[config.mk]
export PLATFORM = ihp-sg13g2
export DESIGN_NAME = gearbox_22_20_flat
export DESIGN_NICKNAME = d
export VERILOG_FILES = /design/src/rtl/gearbox_22_20_if.sv /design/src/rtl/gearbox_22_20.sv /design/src/flat_wrapper.sv
export SDC_FILE = /design/constraint.sdc
export NUM_CORES = 1
export LEC_CHECK = 0
export BUFFER_PORTS_ARGS = -buffer_cell sg13g2_buf_2
export CORE_ASPECT_RATIO = 0.8
export CORE_MARGIN = 18
export CORE_UTILIZATION = 29
export DETAILED_ROUTE_END_ITERATION = 7
export MAX_ROUTING_LAYER = Metal4
export PLACE_DENSITY = 0.44
export SYNTH_ARGS = -nofsm -noshare
export SYNTH_HDL_FRONTEND = slang
export SYNTH_SLANG_ARGS = --single-unit
[constraint.sdc]
create_clock -name clk -period 3.55 [get_ports clk]
set_clock_uncertainty 0.15 [all_clocks]
set_input_delay 0.1775 -clock clk [delete_from_list [all_inputs] [get_ports clk]]
set_output_delay 0.1775 -clock clk [all_outputs]
set_load 0.02 [all_outputs]
[src/rtl/gearbox_22_20_if.sv]
// Stream bundle for the 22->20 transmit gearbox: 22-bit words in, 20-bit words out.
// The master drives din/din_valid, and the slave (the gearbox) drives the rest.
interface gearbox_22_20_if;
    logic [21:0] din;
    logic        din_valid;
    logic        din_ready;
    logic [19:0] dout;
    logic        dout_valid;

    modport master (
        output din, din_valid,
        input  din_ready, dout, dout_valid
    );

    modport slave (
        input  din, din_valid,
        output din_ready, dout, dout_valid
    );
endinterface

[src/rtl/gearbox_22_20.sv]
// Transmit gearbox: packs 22-bit words into a 42-bit bit buffer, lsbit first, and emits 20-bit words.
// Optional macro GB_SLIP_EN adds a slip input that drops the oldest buffered bit, for link alignment.
module gearbox_22_20 (
    input  logic            clk,
    input  logic            arst_n,
`ifdef GB_SLIP_EN
    input  logic            slip,
`endif
    gearbox_22_20_if.slave  bus
);
    localparam int IN_W  = 22;
    localparam int OUT_W = 20;
    localparam int BUF_W = 42;

    logic [BUF_W-1:0] storage;
    logic [BUF_W-1:0] storage_s;
    logic [BUF_W-1:0] din_ext;
    logic [BUF_W-1:0] keep_mask;
    logic [BUF_W-1:0] buf_a;
    logic [5:0]       count;
    logic [5:0]       count_s;
    logic [5:0]       c1;
    logic [OUT_W-1:0] dout_q;
    logic             dout_valid_q;
    logic             accept;
    logic             emit;

    // Ready looks only at the registered count, so it is never combinational from din_valid or slip.
    assign bus.din_ready  = (count < 6'd20);
    assign accept         = bus.din_valid & bus.din_ready;
    assign bus.dout       = dout_q;
    assign bus.dout_valid = dout_valid_q;

`ifdef GB_SLIP_EN
    logic do_slip;
    assign do_slip   = slip & (count != 6'd0);
    assign storage_s = do_slip ? (storage >> 1) : storage;
    assign count_s   = count - {5'd0, do_slip};
`else
    assign storage_s = storage;
    assign count_s   = count;
`endif

    // Bits at and above count_s are stale and are masked off before the new word is merged in.
    assign din_ext   = {{(BUF_W-IN_W){1'b0}}, bus.din};
    assign keep_mask = ~({BUF_W{1'b1}} << count_s);
    assign buf_a     = accept ? ((storage_s & keep_mask) | (din_ext << count_s)) : storage_s;
    assign c1        = count_s + (accept ? 6'd22 : 6'd0);
    assign emit      = (c1 >= 6'd20);

    always_ff @(posedge clk or negedge arst_n) begin
        if (!arst_n) begin
            storage      <= '0;
            count        <= '0;
            dout_q       <= '0;
            dout_valid_q <= 1'b0;
        end else if (emit) begin
            dout_q       <= buf_a[OUT_W-1:0];
            storage      <= buf_a >> OUT_W;
            count        <= c1 - 6'd20;
            dout_valid_q <= 1'b1;
        end else begin
            storage      <= buf_a;
            count        <= c1;
            dout_valid_q <= 1'b0;
        end
    end
endmodule

[src/flat_wrapper.sv]
// flat-port wrapper written by rule: the top's interface ports become plain ports
module gearbox_22_20_flat 
  (clk, arst_n, bus_din, bus_din_valid, bus_din_ready, bus_dout, bus_dout_valid);
  gearbox_22_20_if bus_i ();
  input  logic clk;
  input  logic arst_n;
  input wire logic [$bits(bus_i.din)-1:0] bus_din;
  input wire logic [$bits(bus_i.din_valid)-1:0] bus_din_valid;
  output wire logic [$bits(bus_i.din_ready)-1:0] bus_din_ready;
  output wire logic [$bits(bus_i.dout)-1:0] bus_dout;
  output wire logic [$bits(bus_i.dout_valid)-1:0] bus_dout_valid;
  assign bus_i.din = bus_din;
  assign bus_i.din_valid = bus_din_valid;
  assign bus_din_ready = bus_i.din_ready;
  assign bus_dout = bus_i.dout;
  assign bus_dout_valid = bus_i.dout_valid;
  gearbox_22_20 u_core (.clk(clk), .arst_n(arst_n), .bus(bus_i));
endmodule
==> results.yml, run 1 <==
global_route:
  grt_start_max_net_pins: 17
  grt_pass1_vias: 3973
  grt_usage_pct: 8.87
  overflow: 0
  antenna_found_initial: 0
  grt_pass1_wl_mm: 28.8
floorplanning:
  core_area_sq_um: 26500
  placement_rows: 38
  die_h_um: 184
  die-area_sq_um: 40600
  num_tap_cells: 0
  boundaryPins: 47
  die_w_um: 221
  initial_core_util_pct: 29.9
finish:
  layout.nets: 524
  final_common_cell: "dfrbpq_1"
  drive_gt1_share_pct: 14.5
  layout_common_cells: "68 x dfrbpq_1, 57 x mux2_1, 51 x buf_1, 46 x buf_2, 33 x nor2_1"
  n_fill_cell: 1739
  area_growth_pct: 11.7
  n_antenna_cell: 0
place:
  dpl_worst_slack_ns: 1.77
  dpl.hpwl_mm: 14.7
  numPortBuffers: 46
  place_congestion: 0.576
yosys:
  synth-seq-cells: 68
  synth_area_sq_um: 7930
  syn_area_per_cell_sq_um: 18.9
  ys_warn_count: 1
  synthesis.nets: 444
  synth.area.top_cells: "dfrbpq_1 42%, mux2_1 13%, mux4_1 7.7%, buf_8 3.3%, nor2_1 3.0%"
  synth_cells: 419
  synth_top_area_share_pct: 42.0
  ys_seq_area_share_pct: 42.0
  synth_top_area_cell: "dfrbpq_1"
  synth_cell_type_count: 35
setup_path:
  path_buf_inv: 4
  worstPathArrival_ns: 1.83
  critical_path_required_ns: 3.58
  crit_chain: "o21ai_1 > and2_1 > inv_4 > buf_1 > buf_1 > buf_1 > mux2_1"
  crit_top_cell: "buf_1"
  crit_family: "buffers and inverters"
  cp_slowest_cell: "o21ai_1"
  critPathKind: "reg2reg"
  critPathLaunchType: "register"
  critPathCaptureType: "register"
  crit_fanout: 8
  reg2reg_slack_ns: 1.74
  critPathMaxStageDelay_ns: 0.29
detailed_routing:
  wl_metal3_mm: 9.83
  dr.pass1.iters: 4
  via_count: 3534
  wl_per_cell_um: 36.8
  wl_metal4_um: 270
  drc_errors: 0
  metal2Wirelength_mm: 8.65
  drt_iter0_markers: 171
  ant_nets: 0
  routed_via_density: 6.94
  routed_wl_mm: 18.8
sta:
  period_needed_ns: 1.81
  setup-violations-final: 0
  setup_slack_ns: 1.74
  fmax_mhz: 553
  hold_viol: 0
  drv_fanout: 1
  fin_setup_tns_ns: 0
  rsz0062_at_grt: "no"
  max-slew-margin-rel_pct: 86.8
  post-route-period-util_pct: 50.9
  tightest_slew_ns: 0.332
  holdWs_ns: 0.0688
  maxSlewViolCount: 0
cts:
  cts_resized: 0
  ctsLongestPathBuffers: 2
  htreeDepth: 4
  clkLatencyLatePin_ns: 0.29
  cts_sinks: 68
  numCtsBuffers: 17
  cts-root-buf: "buf_8"
  tritoncts: "built"
  postCtsSetupBuffers: 0
  clkTransAtPathRegs_ns: 0.03
status:
  violations: "fanout limit"
  outcome: "finished with violations"
job:
  drv_cap: 0
hold_path:
  hold_class: "in2reg"
pwr:
  power.internal_mw: 2.72
  switching_share_pct: 28.9
  pwr-share-comb_pct: 35.8
  power_frac_clock_pct: 25.6
  p_sw_mw: 1.10
  power.density_nw_per_um2: 432
  p_leak_nw: 1150
  peakVddDrop_v: 0.00632
  p_seq_share_pct: 38.6
-- per-stage QoR --
stage	cell area, sq um	utilization (%)	std cells	total power [mW]
2_1_floorplan	7930	-	419	2.60
3_3_place_gp	8000	30.2	478	2.86
3_5_place_dp	8000	30.2	478	2.85
4_1_cts	8850	33.4	509	3.85
5_1_grt	8850	33.4	509	4.02
6_report	8850	33.4	509	3.83
-- repair_timing --
| item | 4_1_cts | 5_1_grt |
|---|---|---|
| endpoints found under the setup margin | 0 | 0 |
| hold buffers | 2 | 0 |
| endpoints found under the hold margin | 5 | 0 |
-- registers in the layout (all words and copies together), names as in the netlist --
| register | cells |
|---|---|
| u_core.bus.dout_valid | 1 |
| u_core.storage | 42 |
| u_core.count | 5 |
| u_core.bus.dout | 20 |
-- final cells by class --
| type | instances | area, sq um | area share [%] |
|---|---|---|---|
| Multi-Input combinational cell | 298 | 3800 | 42.9 |
| Sequential cell | 68 | 3330 | 37.6 |
| Timing Repair Buffer | 99 | 820 | 9.27 |
| Clock buffer | 17 | 749 | 8.47 |
| Inverter | 15 | 88.9 | 1.00 |
| Clock inverter | 12 | 65.3 | 0.738 |
-- logic make-up (layout without fill, tap and decap cells) --
group | count (synthesis) | after routing | synth area share (%)
DFF | 68 | 68 | 42.0
muxes | 73 | 73 | 20.7
and+or+nand+nor | 147 | 147 | 16.6
buffers and inverters | 53 | 143 | 10.1
AOI/OAI and AO/OA | 76 | 76 | 10.2
xor gates and xnor gates | 2 | 2 | 0.366
-- per-layer routing --
metal / vias to the layer above / track usage, % / share of wire (%)
Metal1: 1757 / - / -
Metal2: 1732 / 13.7 / 46
Metal3: 45 / 12.0 / 52
Metal4: 0 / 0 / 1.4
Metal5: - / - / 0
-- worst reg2reg max path: stages (launching register included) --
cell and delay, ns:
dfrbpq_1 0.24, o21ai_1 0.29, and2_1 0.28, inv_4 0.09, buf_1 0.15, buf_1 0.16
buf_1 0.18, mux2_1 0.17
-- synthesized netlist by cell type, drive strengths merged --
cell / count
or4: 1
or3: 4
mux2: 57
xnor2: 2
nand4: 6
and3: 4
nand2: 27
o21ai: 15
dfrbpq: 68
buf: 38
nand2b: 3
nand3: 21
and2: 20
a221oi: 14
nor3: 8
nor2: 35
and4: 1
mux4: 16
a21oi: 25
a21o: 1
or2: 2
nor2b: 13
a22oi: 21
inv: 15
nor4: 2
-- power by group through the flow --
stage	sequential, mW	combinational, mW	clock, mW
6_report	1.47	1.37	0.981
5_1_grt	1.50	1.50	1.03
4_1_cts	1.48	1.37	0.996
3_5_place_dp	1.48	1.36	0
3_3_place_gp	1.48	1.38	0
2_1_floorplan	1.52	1.09	0
-- worst paths after layout --
kind	from	endpoint	depth (start not counted)
worst max-delay path	u_core.count[2]$_DFF_PN0_	u_core.storage[5]$_DFF_PN0_	7
min in group asynchronous	arst_n	u_core.bus.dout_valid$_DFF_PN0_	2
max in group asynchronous	arst_n	u_core.storage[0]$_DFF_PN0_	5
worst min-delay path	bus_din[1]	u_core.bus.dout[17]$_DFFE_PN0P_	3
worst max register to register	u_core.count[2]$_DFF_PN0_	u_core.storage[5]$_DFF_PN0_	7
worst min register to register	u_core.storage[40]$_DFF_PN0_	u_core.storage[40]$_DFF_PN0_	1
Note: power is estimated with default switching activity, not from simulation.
==> run 2: changes to the inputs <==
ABC_AREA = 1   (was not set)
clock period = 1.8 ns   (was 3.55 ns; I/O delays follow)
==> results.yml, run 2 <==
floorplanning:
  boundaryPins: 47
  core_area_sq_um: 26100
  die-area_sq_um: 39800
  die_w_um: 219
  placement_rows: 38
  die_h_um: 182
  initial_core_util_pct: 29.6
  num_tap_cells: 0
global_route:
  antenna_found_initial: 0
  grt_start_max_net_pins: 17
  grt_pass1_vias: 4219
  grt_pass1_wl_mm: 28.7
  overflow: 0
  grt_usage_pct: 8.90
pwr:
  power_frac_clock_pct: 20.6
  power.internal_mw: 5.90
  power.density_nw_per_um2: 1020
  switching_share_pct: 36.9
  peakVddDrop_v: 0.0131
  p_seq_share_pct: 34.2
  p_leak_nw: 1100
  p_sw_mw: 3.45
  pwr-share-comb_pct: 45.3
yosys:
  synthesis.nets: 597
  syn_area_per_cell_sq_um: 13.5
  synth_area_sq_um: 7740
  ys_warn_count: 1
  synth_cell_type_count: 27
  synth_most_common_cell: "nand2_1"
  ys_seq_area_share_pct: 43.1
  synth_top_area_share_pct: 43.1
  synth_cells: 572
  synth.area.top_cells: "dfrbpq_1 43%, nand2_1 17%, o21ai_1 7.5%, nand3_1 4.7%, nor2_1 3.5%"
  synth-main-ff-cell: "dfrbpq_1"
  synth-seq-cells: 68
  synth_top_area_cell: "dfrbpq_1"
  synth_commonest_cells: "178 x nand2_1, 68 x dfrbpq_1, 64 x o21ai_1"
sta:
  post-route-period-util_pct: 91.1
  setup-violations-final: 0
  drv_fanout: 1
  tightest_slew_ns: 0.279
  fin_setup_tns_ns: 0
  maxSlewViolCount: 0
  fmax_mhz: 610
  max-slew-margin-rel_pct: 88.9
  period_needed_ns: 1.64
  hold_viol: 0
  rsz0062_at_grt: "no"
setup_path:
  critPathLaunchType: "register"
  worstPathArrival_ns: 1.66
  critical_path_required_ns: 1.82
  critPathCaptureType: "register"
  critPathKind: "reg2reg"
  crit_fanout: 7
detailed_routing:
  routed_via_density: 5.70
  via_count: 3945
  routed_wl_mm: 18.4
  ant_nets: 0
  wl_per_cell_um: 26.6
  dr.pass1.iters: 4
  drt_iter0_markers: 167
  drc_errors: 0
finish:
  n_antenna_cell: 0
  area_growth_pct: 17.8
  top_register: "u_core.storage"
  layout_common_cells: "177 x nand2_1, 65 x buf_1, 65 x dfrbpq_1, 64 x o21ai_1, 59 x inv_1"
  largest_register_ffs: 42
  final_cells: 692
  final_common_cell: "nand2_1"
  drive_gt1_share_pct: 17.3
  layout.nets: 707
cts:
  cts-root-buf: "buf_8"
  postCtsHoldBufs: 0
  cts_sinks: 68
  htreeDepth: 4
  clkLatencyLatePin_ns: 0.29
  ctsLongestPathBuffers: 2
  numCtsBuffers: 17
  tritoncts: "built"
  clkTransAtPathRegs_ns: 0.03
hold_path:
  hold_class: "in2reg"
place:
  numPortBuffers: 46
  place_congestion: 0.579
  dpl.hpwl_mm: 15.0
  place_inst: 659
status:
  outcome: "finished with violations"
  violations: "fanout limit"
job:
  drv_cap: 0
-- run 2: cell types whose count changed after synthesis, sizes merged, moves of 6 or more --
cell    delta
mux4      -16
nor2      +13
and2       -9
inv       +40
nand3     +19
nand2    +159
nand2b    +11
o21ai     +49
a22oi      -9
nor2b      -8
nand4      -6
mux2      -57
buf        -6
a221oi    -14
-- run 2: stage by stage --
step | utilization (%) | area, sq um | power [mW] | setup WS [ns] | hold WS [ns]
2_1_floorplan | - | 7740 | 6.41 | 0.359 | 0.0370
3_3_place_gp | 31.6 | 8250 | 7.39 | 0.0568 | 0.137
3_5_place_dp | 31.6 | 8250 | 7.41 | 0.0459 | 0.142
4_1_cts | 34.7 | 9060 | 9.37 | 0.0339 | 0.0105
5_1_grt | 34.9 | 9120 | 10.0 | 0.0265 | 0.0342
6_report | 34.9 | 9120 | 9.34 | 0.161 | 0.00679
-- run 2: power groups by stage --
stage          Combinational, mW  Clock (mW)  Sequential [mW]
4_1_cts                     4.21        1.95             3.20
5_1_grt                     4.77        2.03             3.24
3_3_place_gp                4.18           0             3.21
2_1_floorplan               3.15           0             3.26
3_5_place_dp                4.20           0             3.21
6_report                    4.23        1.92             3.19
-- run 2: path summary, 6_finish.rpt --
path | to | cells past startpoint | start | slack (ns)
worst max register to register | u_core.bus.dout[14]$_DFFE_PN0P_ | 8 | u_core.count[4]$_DFF_PN0_ | 0.16
worst min register to register | u_core.bus.dout[10]$_DFFE_PN0P_ | 2 | u_core.bus.dout[10]$_DFFE_PN0P_ | 0.15
worst min-delay path | u_core.count[3]$_DFF_PN0_ | 7 | bus_din_valid | 0.007
worst max-delay path | u_core.bus.dout[14]$_DFFE_PN0P_ | 8 | u_core.count[4]$_DFF_PN0_ | 0.16
min in group asynchronous | u_core.storage[14]$_DFF_PN0_ | 2 | arst_n | 0.05
max in group asynchronous | u_core.storage[28]$_DFF_PN0_ | 3 | arst_n | 1.12
-- run 2: cells by family after synthesis --
group,after synthesis,synth area share (%)
xor+xnor,2,0.375
buf+inv,87,11.3
compound gates,106,13.1
flops,68,43.1
simple gates,309,32.2
-- run 2: routing by layer --
layer	part of all wire, %	global-route usage [%]	routed length [um]	vias up
Metal5	0	-	0	-
Metal4	2.0	0	364	0
Metal3	50	11.5	9120	60
Metal2	49	14.4	8930	1785
Metal1	-	-	-	2100
-- run 2: timing repair --
item	4_1_cts	5_1_grt
gates resized for setup	0	7
setup buffers	0	4
setup endpoints to repair	0	39
-- run 2: layout make-up --
type	instances	area, sq um
Multi-Input combinational cell	417	3540
Timing Repair Buffer	123	1080
Inverter	55	350
Fill cell	1778	17000
Sequential cell	68	3340
Clock buffer	17	749
Clock inverter	12	65.3
-- run 2: critical path, cell delays in order (launching register included) --
cell and delay (ns):
dfrbpq_2 0.20, nor3_2 0.15, buf_2 0.16, buf_1 0.16
buf_1 0.18, nand3_1 0.24, o21ai_1 0.13, nand2_1 0.09
o21ai_1 0.05
==> run 3: changes to the inputs <==
BUFFER_PORTS_ARGS = not set   (was -buffer_cell sg13g2_buf_2)
CORE_ASPECT_RATIO = 1.4   (was 0.8)
DONT_BUFFER_PORTS = 1   (was not set)
PLACE_DENSITY = 0.42   (was 0.44)
==> results.yml, run 3 (synthesis gave the netlist of run 2 again) <==
status:
  outcome: "finished with violations"
  violations: "fanout limit"
setup_path:
  critPathCaptureType: "register"
  critPathLaunchType: "register"
  critPathKind: "reg2reg"
  critical_path_required_ns: 1.80
  crit_fanout: 7
  worstPathArrival_ns: 1.66
floorplanning:
  core_area_sq_um: 26000
  boundaryPins: 47
  initial_core_util_pct: 29.7
  num_tap_cells: 0
  die_h_um: 229
  placement_rows: 50
  die_w_um: 174
  die-area_sq_um: 39900
detailed_routing:
  drt_iter0_markers: 252
  drc_errors: 0
  ant_nets: 0
  wl_metal3_mm: 7.66
  metal2Wirelength_mm: 10.0
  wl_metal4_um: 655
  wl_per_cell_um: 29.1
  routed_wl_mm: 18.3
  routed_via_density: 6.03
  via_count: 3800
  dr.pass1.iters: 4
finish:
  drive_gt1_share_pct: 12.5
  layout_common_cells: "178 x nand2_1, 66 x dfrbpq_1, 64 x o21ai_1, 60 x inv_1, 40 x nand3_1"
  n_antenna_cell: 0
  final_common_cell: "nand2_1"
  multi_input_area_sq_um: 3530
  layout.nets: 645
  seqCellArea_sq_um: 3330
  area_growth_pct: 11.3
  top_register: "u_core.storage"
  n_fill_cell: 1765
  largest_register_ffs: 42
place:
  dpl.hpwl_mm: 14.7
  dpl_worst_slack_ns: 0.0380
  numPortBuffers: 0
  place_congestion: 0.610
sta:
  setup-violations-final: 0
  setup_slack_ns: 0.143
  max-slew-margin-rel_pct: 89.6
  tightest_slew_ns: 0.260
  drv_fanout: 2
  period_needed_ns: 1.66
  fmax_mhz: 603
  rsz0062_at_grt: "yes"
  post-route-period-util_pct: 92.1
  maxSlewViolCount: 0
  fin_setup_tns_ns: 0
  hold_viol: 0
cts:
  cts_sinks: 68
  htreeDepth: 4
  tritoncts: "built"
  clkLatencyLatePin_ns: 0.29
  ctsLongestPathBuffers: 2
  clkTransAtPathRegs_ns: 0.03
  cts-root-buf: "buf_8"
  numCtsBuffers: 17
global_route:
  grt_start_max_net_pins: 69
  grt_pass1_wl_mm: 27.2
  antenna_found_initial: 0
  grt_pass1_vias: 3799
  overflow: 0
  grt_usage_pct: 8.83
job:
  drv_cap: 0
hold_path:
  hold_class: "in2reg"
## run 3: changes by cell type in the layout (fill, tap and decap cells not counted), sizes merged
cell	previous run	this run
buf	140	76
dlygate4sd3	0	2
## run 3: final timing paths
kind | depth (start not counted) | slack [ns] | startpoint | end
min in group asynchronous | 2 | 0.34 | arst_n | u_core.bus.dout[19]$_DFFE_PN0P_
worst max register to register | 13 | 0.14 | u_core.count[5]$_DFF_PN0_ | u_core.storage[17]$_DFF_PN0_
max in group asynchronous | 2 | 1.10 | arst_n | u_core.storage[17]$_DFF_PN0_
worst min register to register | 2 | 0.16 | u_core.storage[41]$_DFF_PN0_ | u_core.storage[41]$_DFF_PN0_
worst max-delay path | 13 | 0.14 | u_core.count[5]$_DFF_PN0_ | u_core.storage[17]$_DFF_PN0_
worst min-delay path | 4 | 0.01 | bus_din[0] | u_core.storage[0]$_DFF_PN0_
## run 3: through the flow
step | hold WS, ns | instance area [sq um] | util (%) | instances
finish | 0.0130 | 8610 | 33.1 | 630
global route | 0.0171 | 8610 | 33.1 | 630
detailed placement | 0.101 | 7640 | 29.4 | 593
floorplan | 0.0370 | 7740 | - | 572
CTS | -0.215 | 8480 | 32.6 | 623
global placement | 0.0954 | 7640 | 29.4 | 593
## run 3: cell type report
type / instances / share of cell area [%]
clock inverter: 12 / 0.759
timing repair buffer: 61 / 6.72
sequential: 68 / 38.7
multi-input combinational: 417 / 41.0
inverter: 55 / 4.05
clock buffer: 17 / 8.70
## run 3: timing repair
action,4_1_cts,5_1_grt
hold buffers,1,2
gates resized for setup,0,12
endpoints found under the hold margin,72,68
endpoints found under the setup margin,0,48
setup buffers,0,5
## run 3: routing by layer
metal,up-vias,global-route usage [%],part of all wire (%)
Metal4,0,0.184,3.6
Metal3,78,9.12,42
Metal1,1981,-,-
Metal2,1741,17.1,55
Metal5,-,-,0
## run 3: worst max-delay path: stages, from the launching register on
cell and delay (ns):
dfrbpq_1 0.19, inv_1 0.06, nand2_2 0.07, nor3_2 0.10, buf_8 0.12, nand3_1 0.09
nand2_2 0.07, nand2_2 0.08, nand2_2 0.05, nand2_2 0.13, buf_4 0.14, buf_1 0.12
nand2_1 0.05, nand2_1 0.10
Power of run 3 is left out: the tool's default activity adds up to more than one toggle a clock period on the data nets, which glitch-free logic cannot reach.
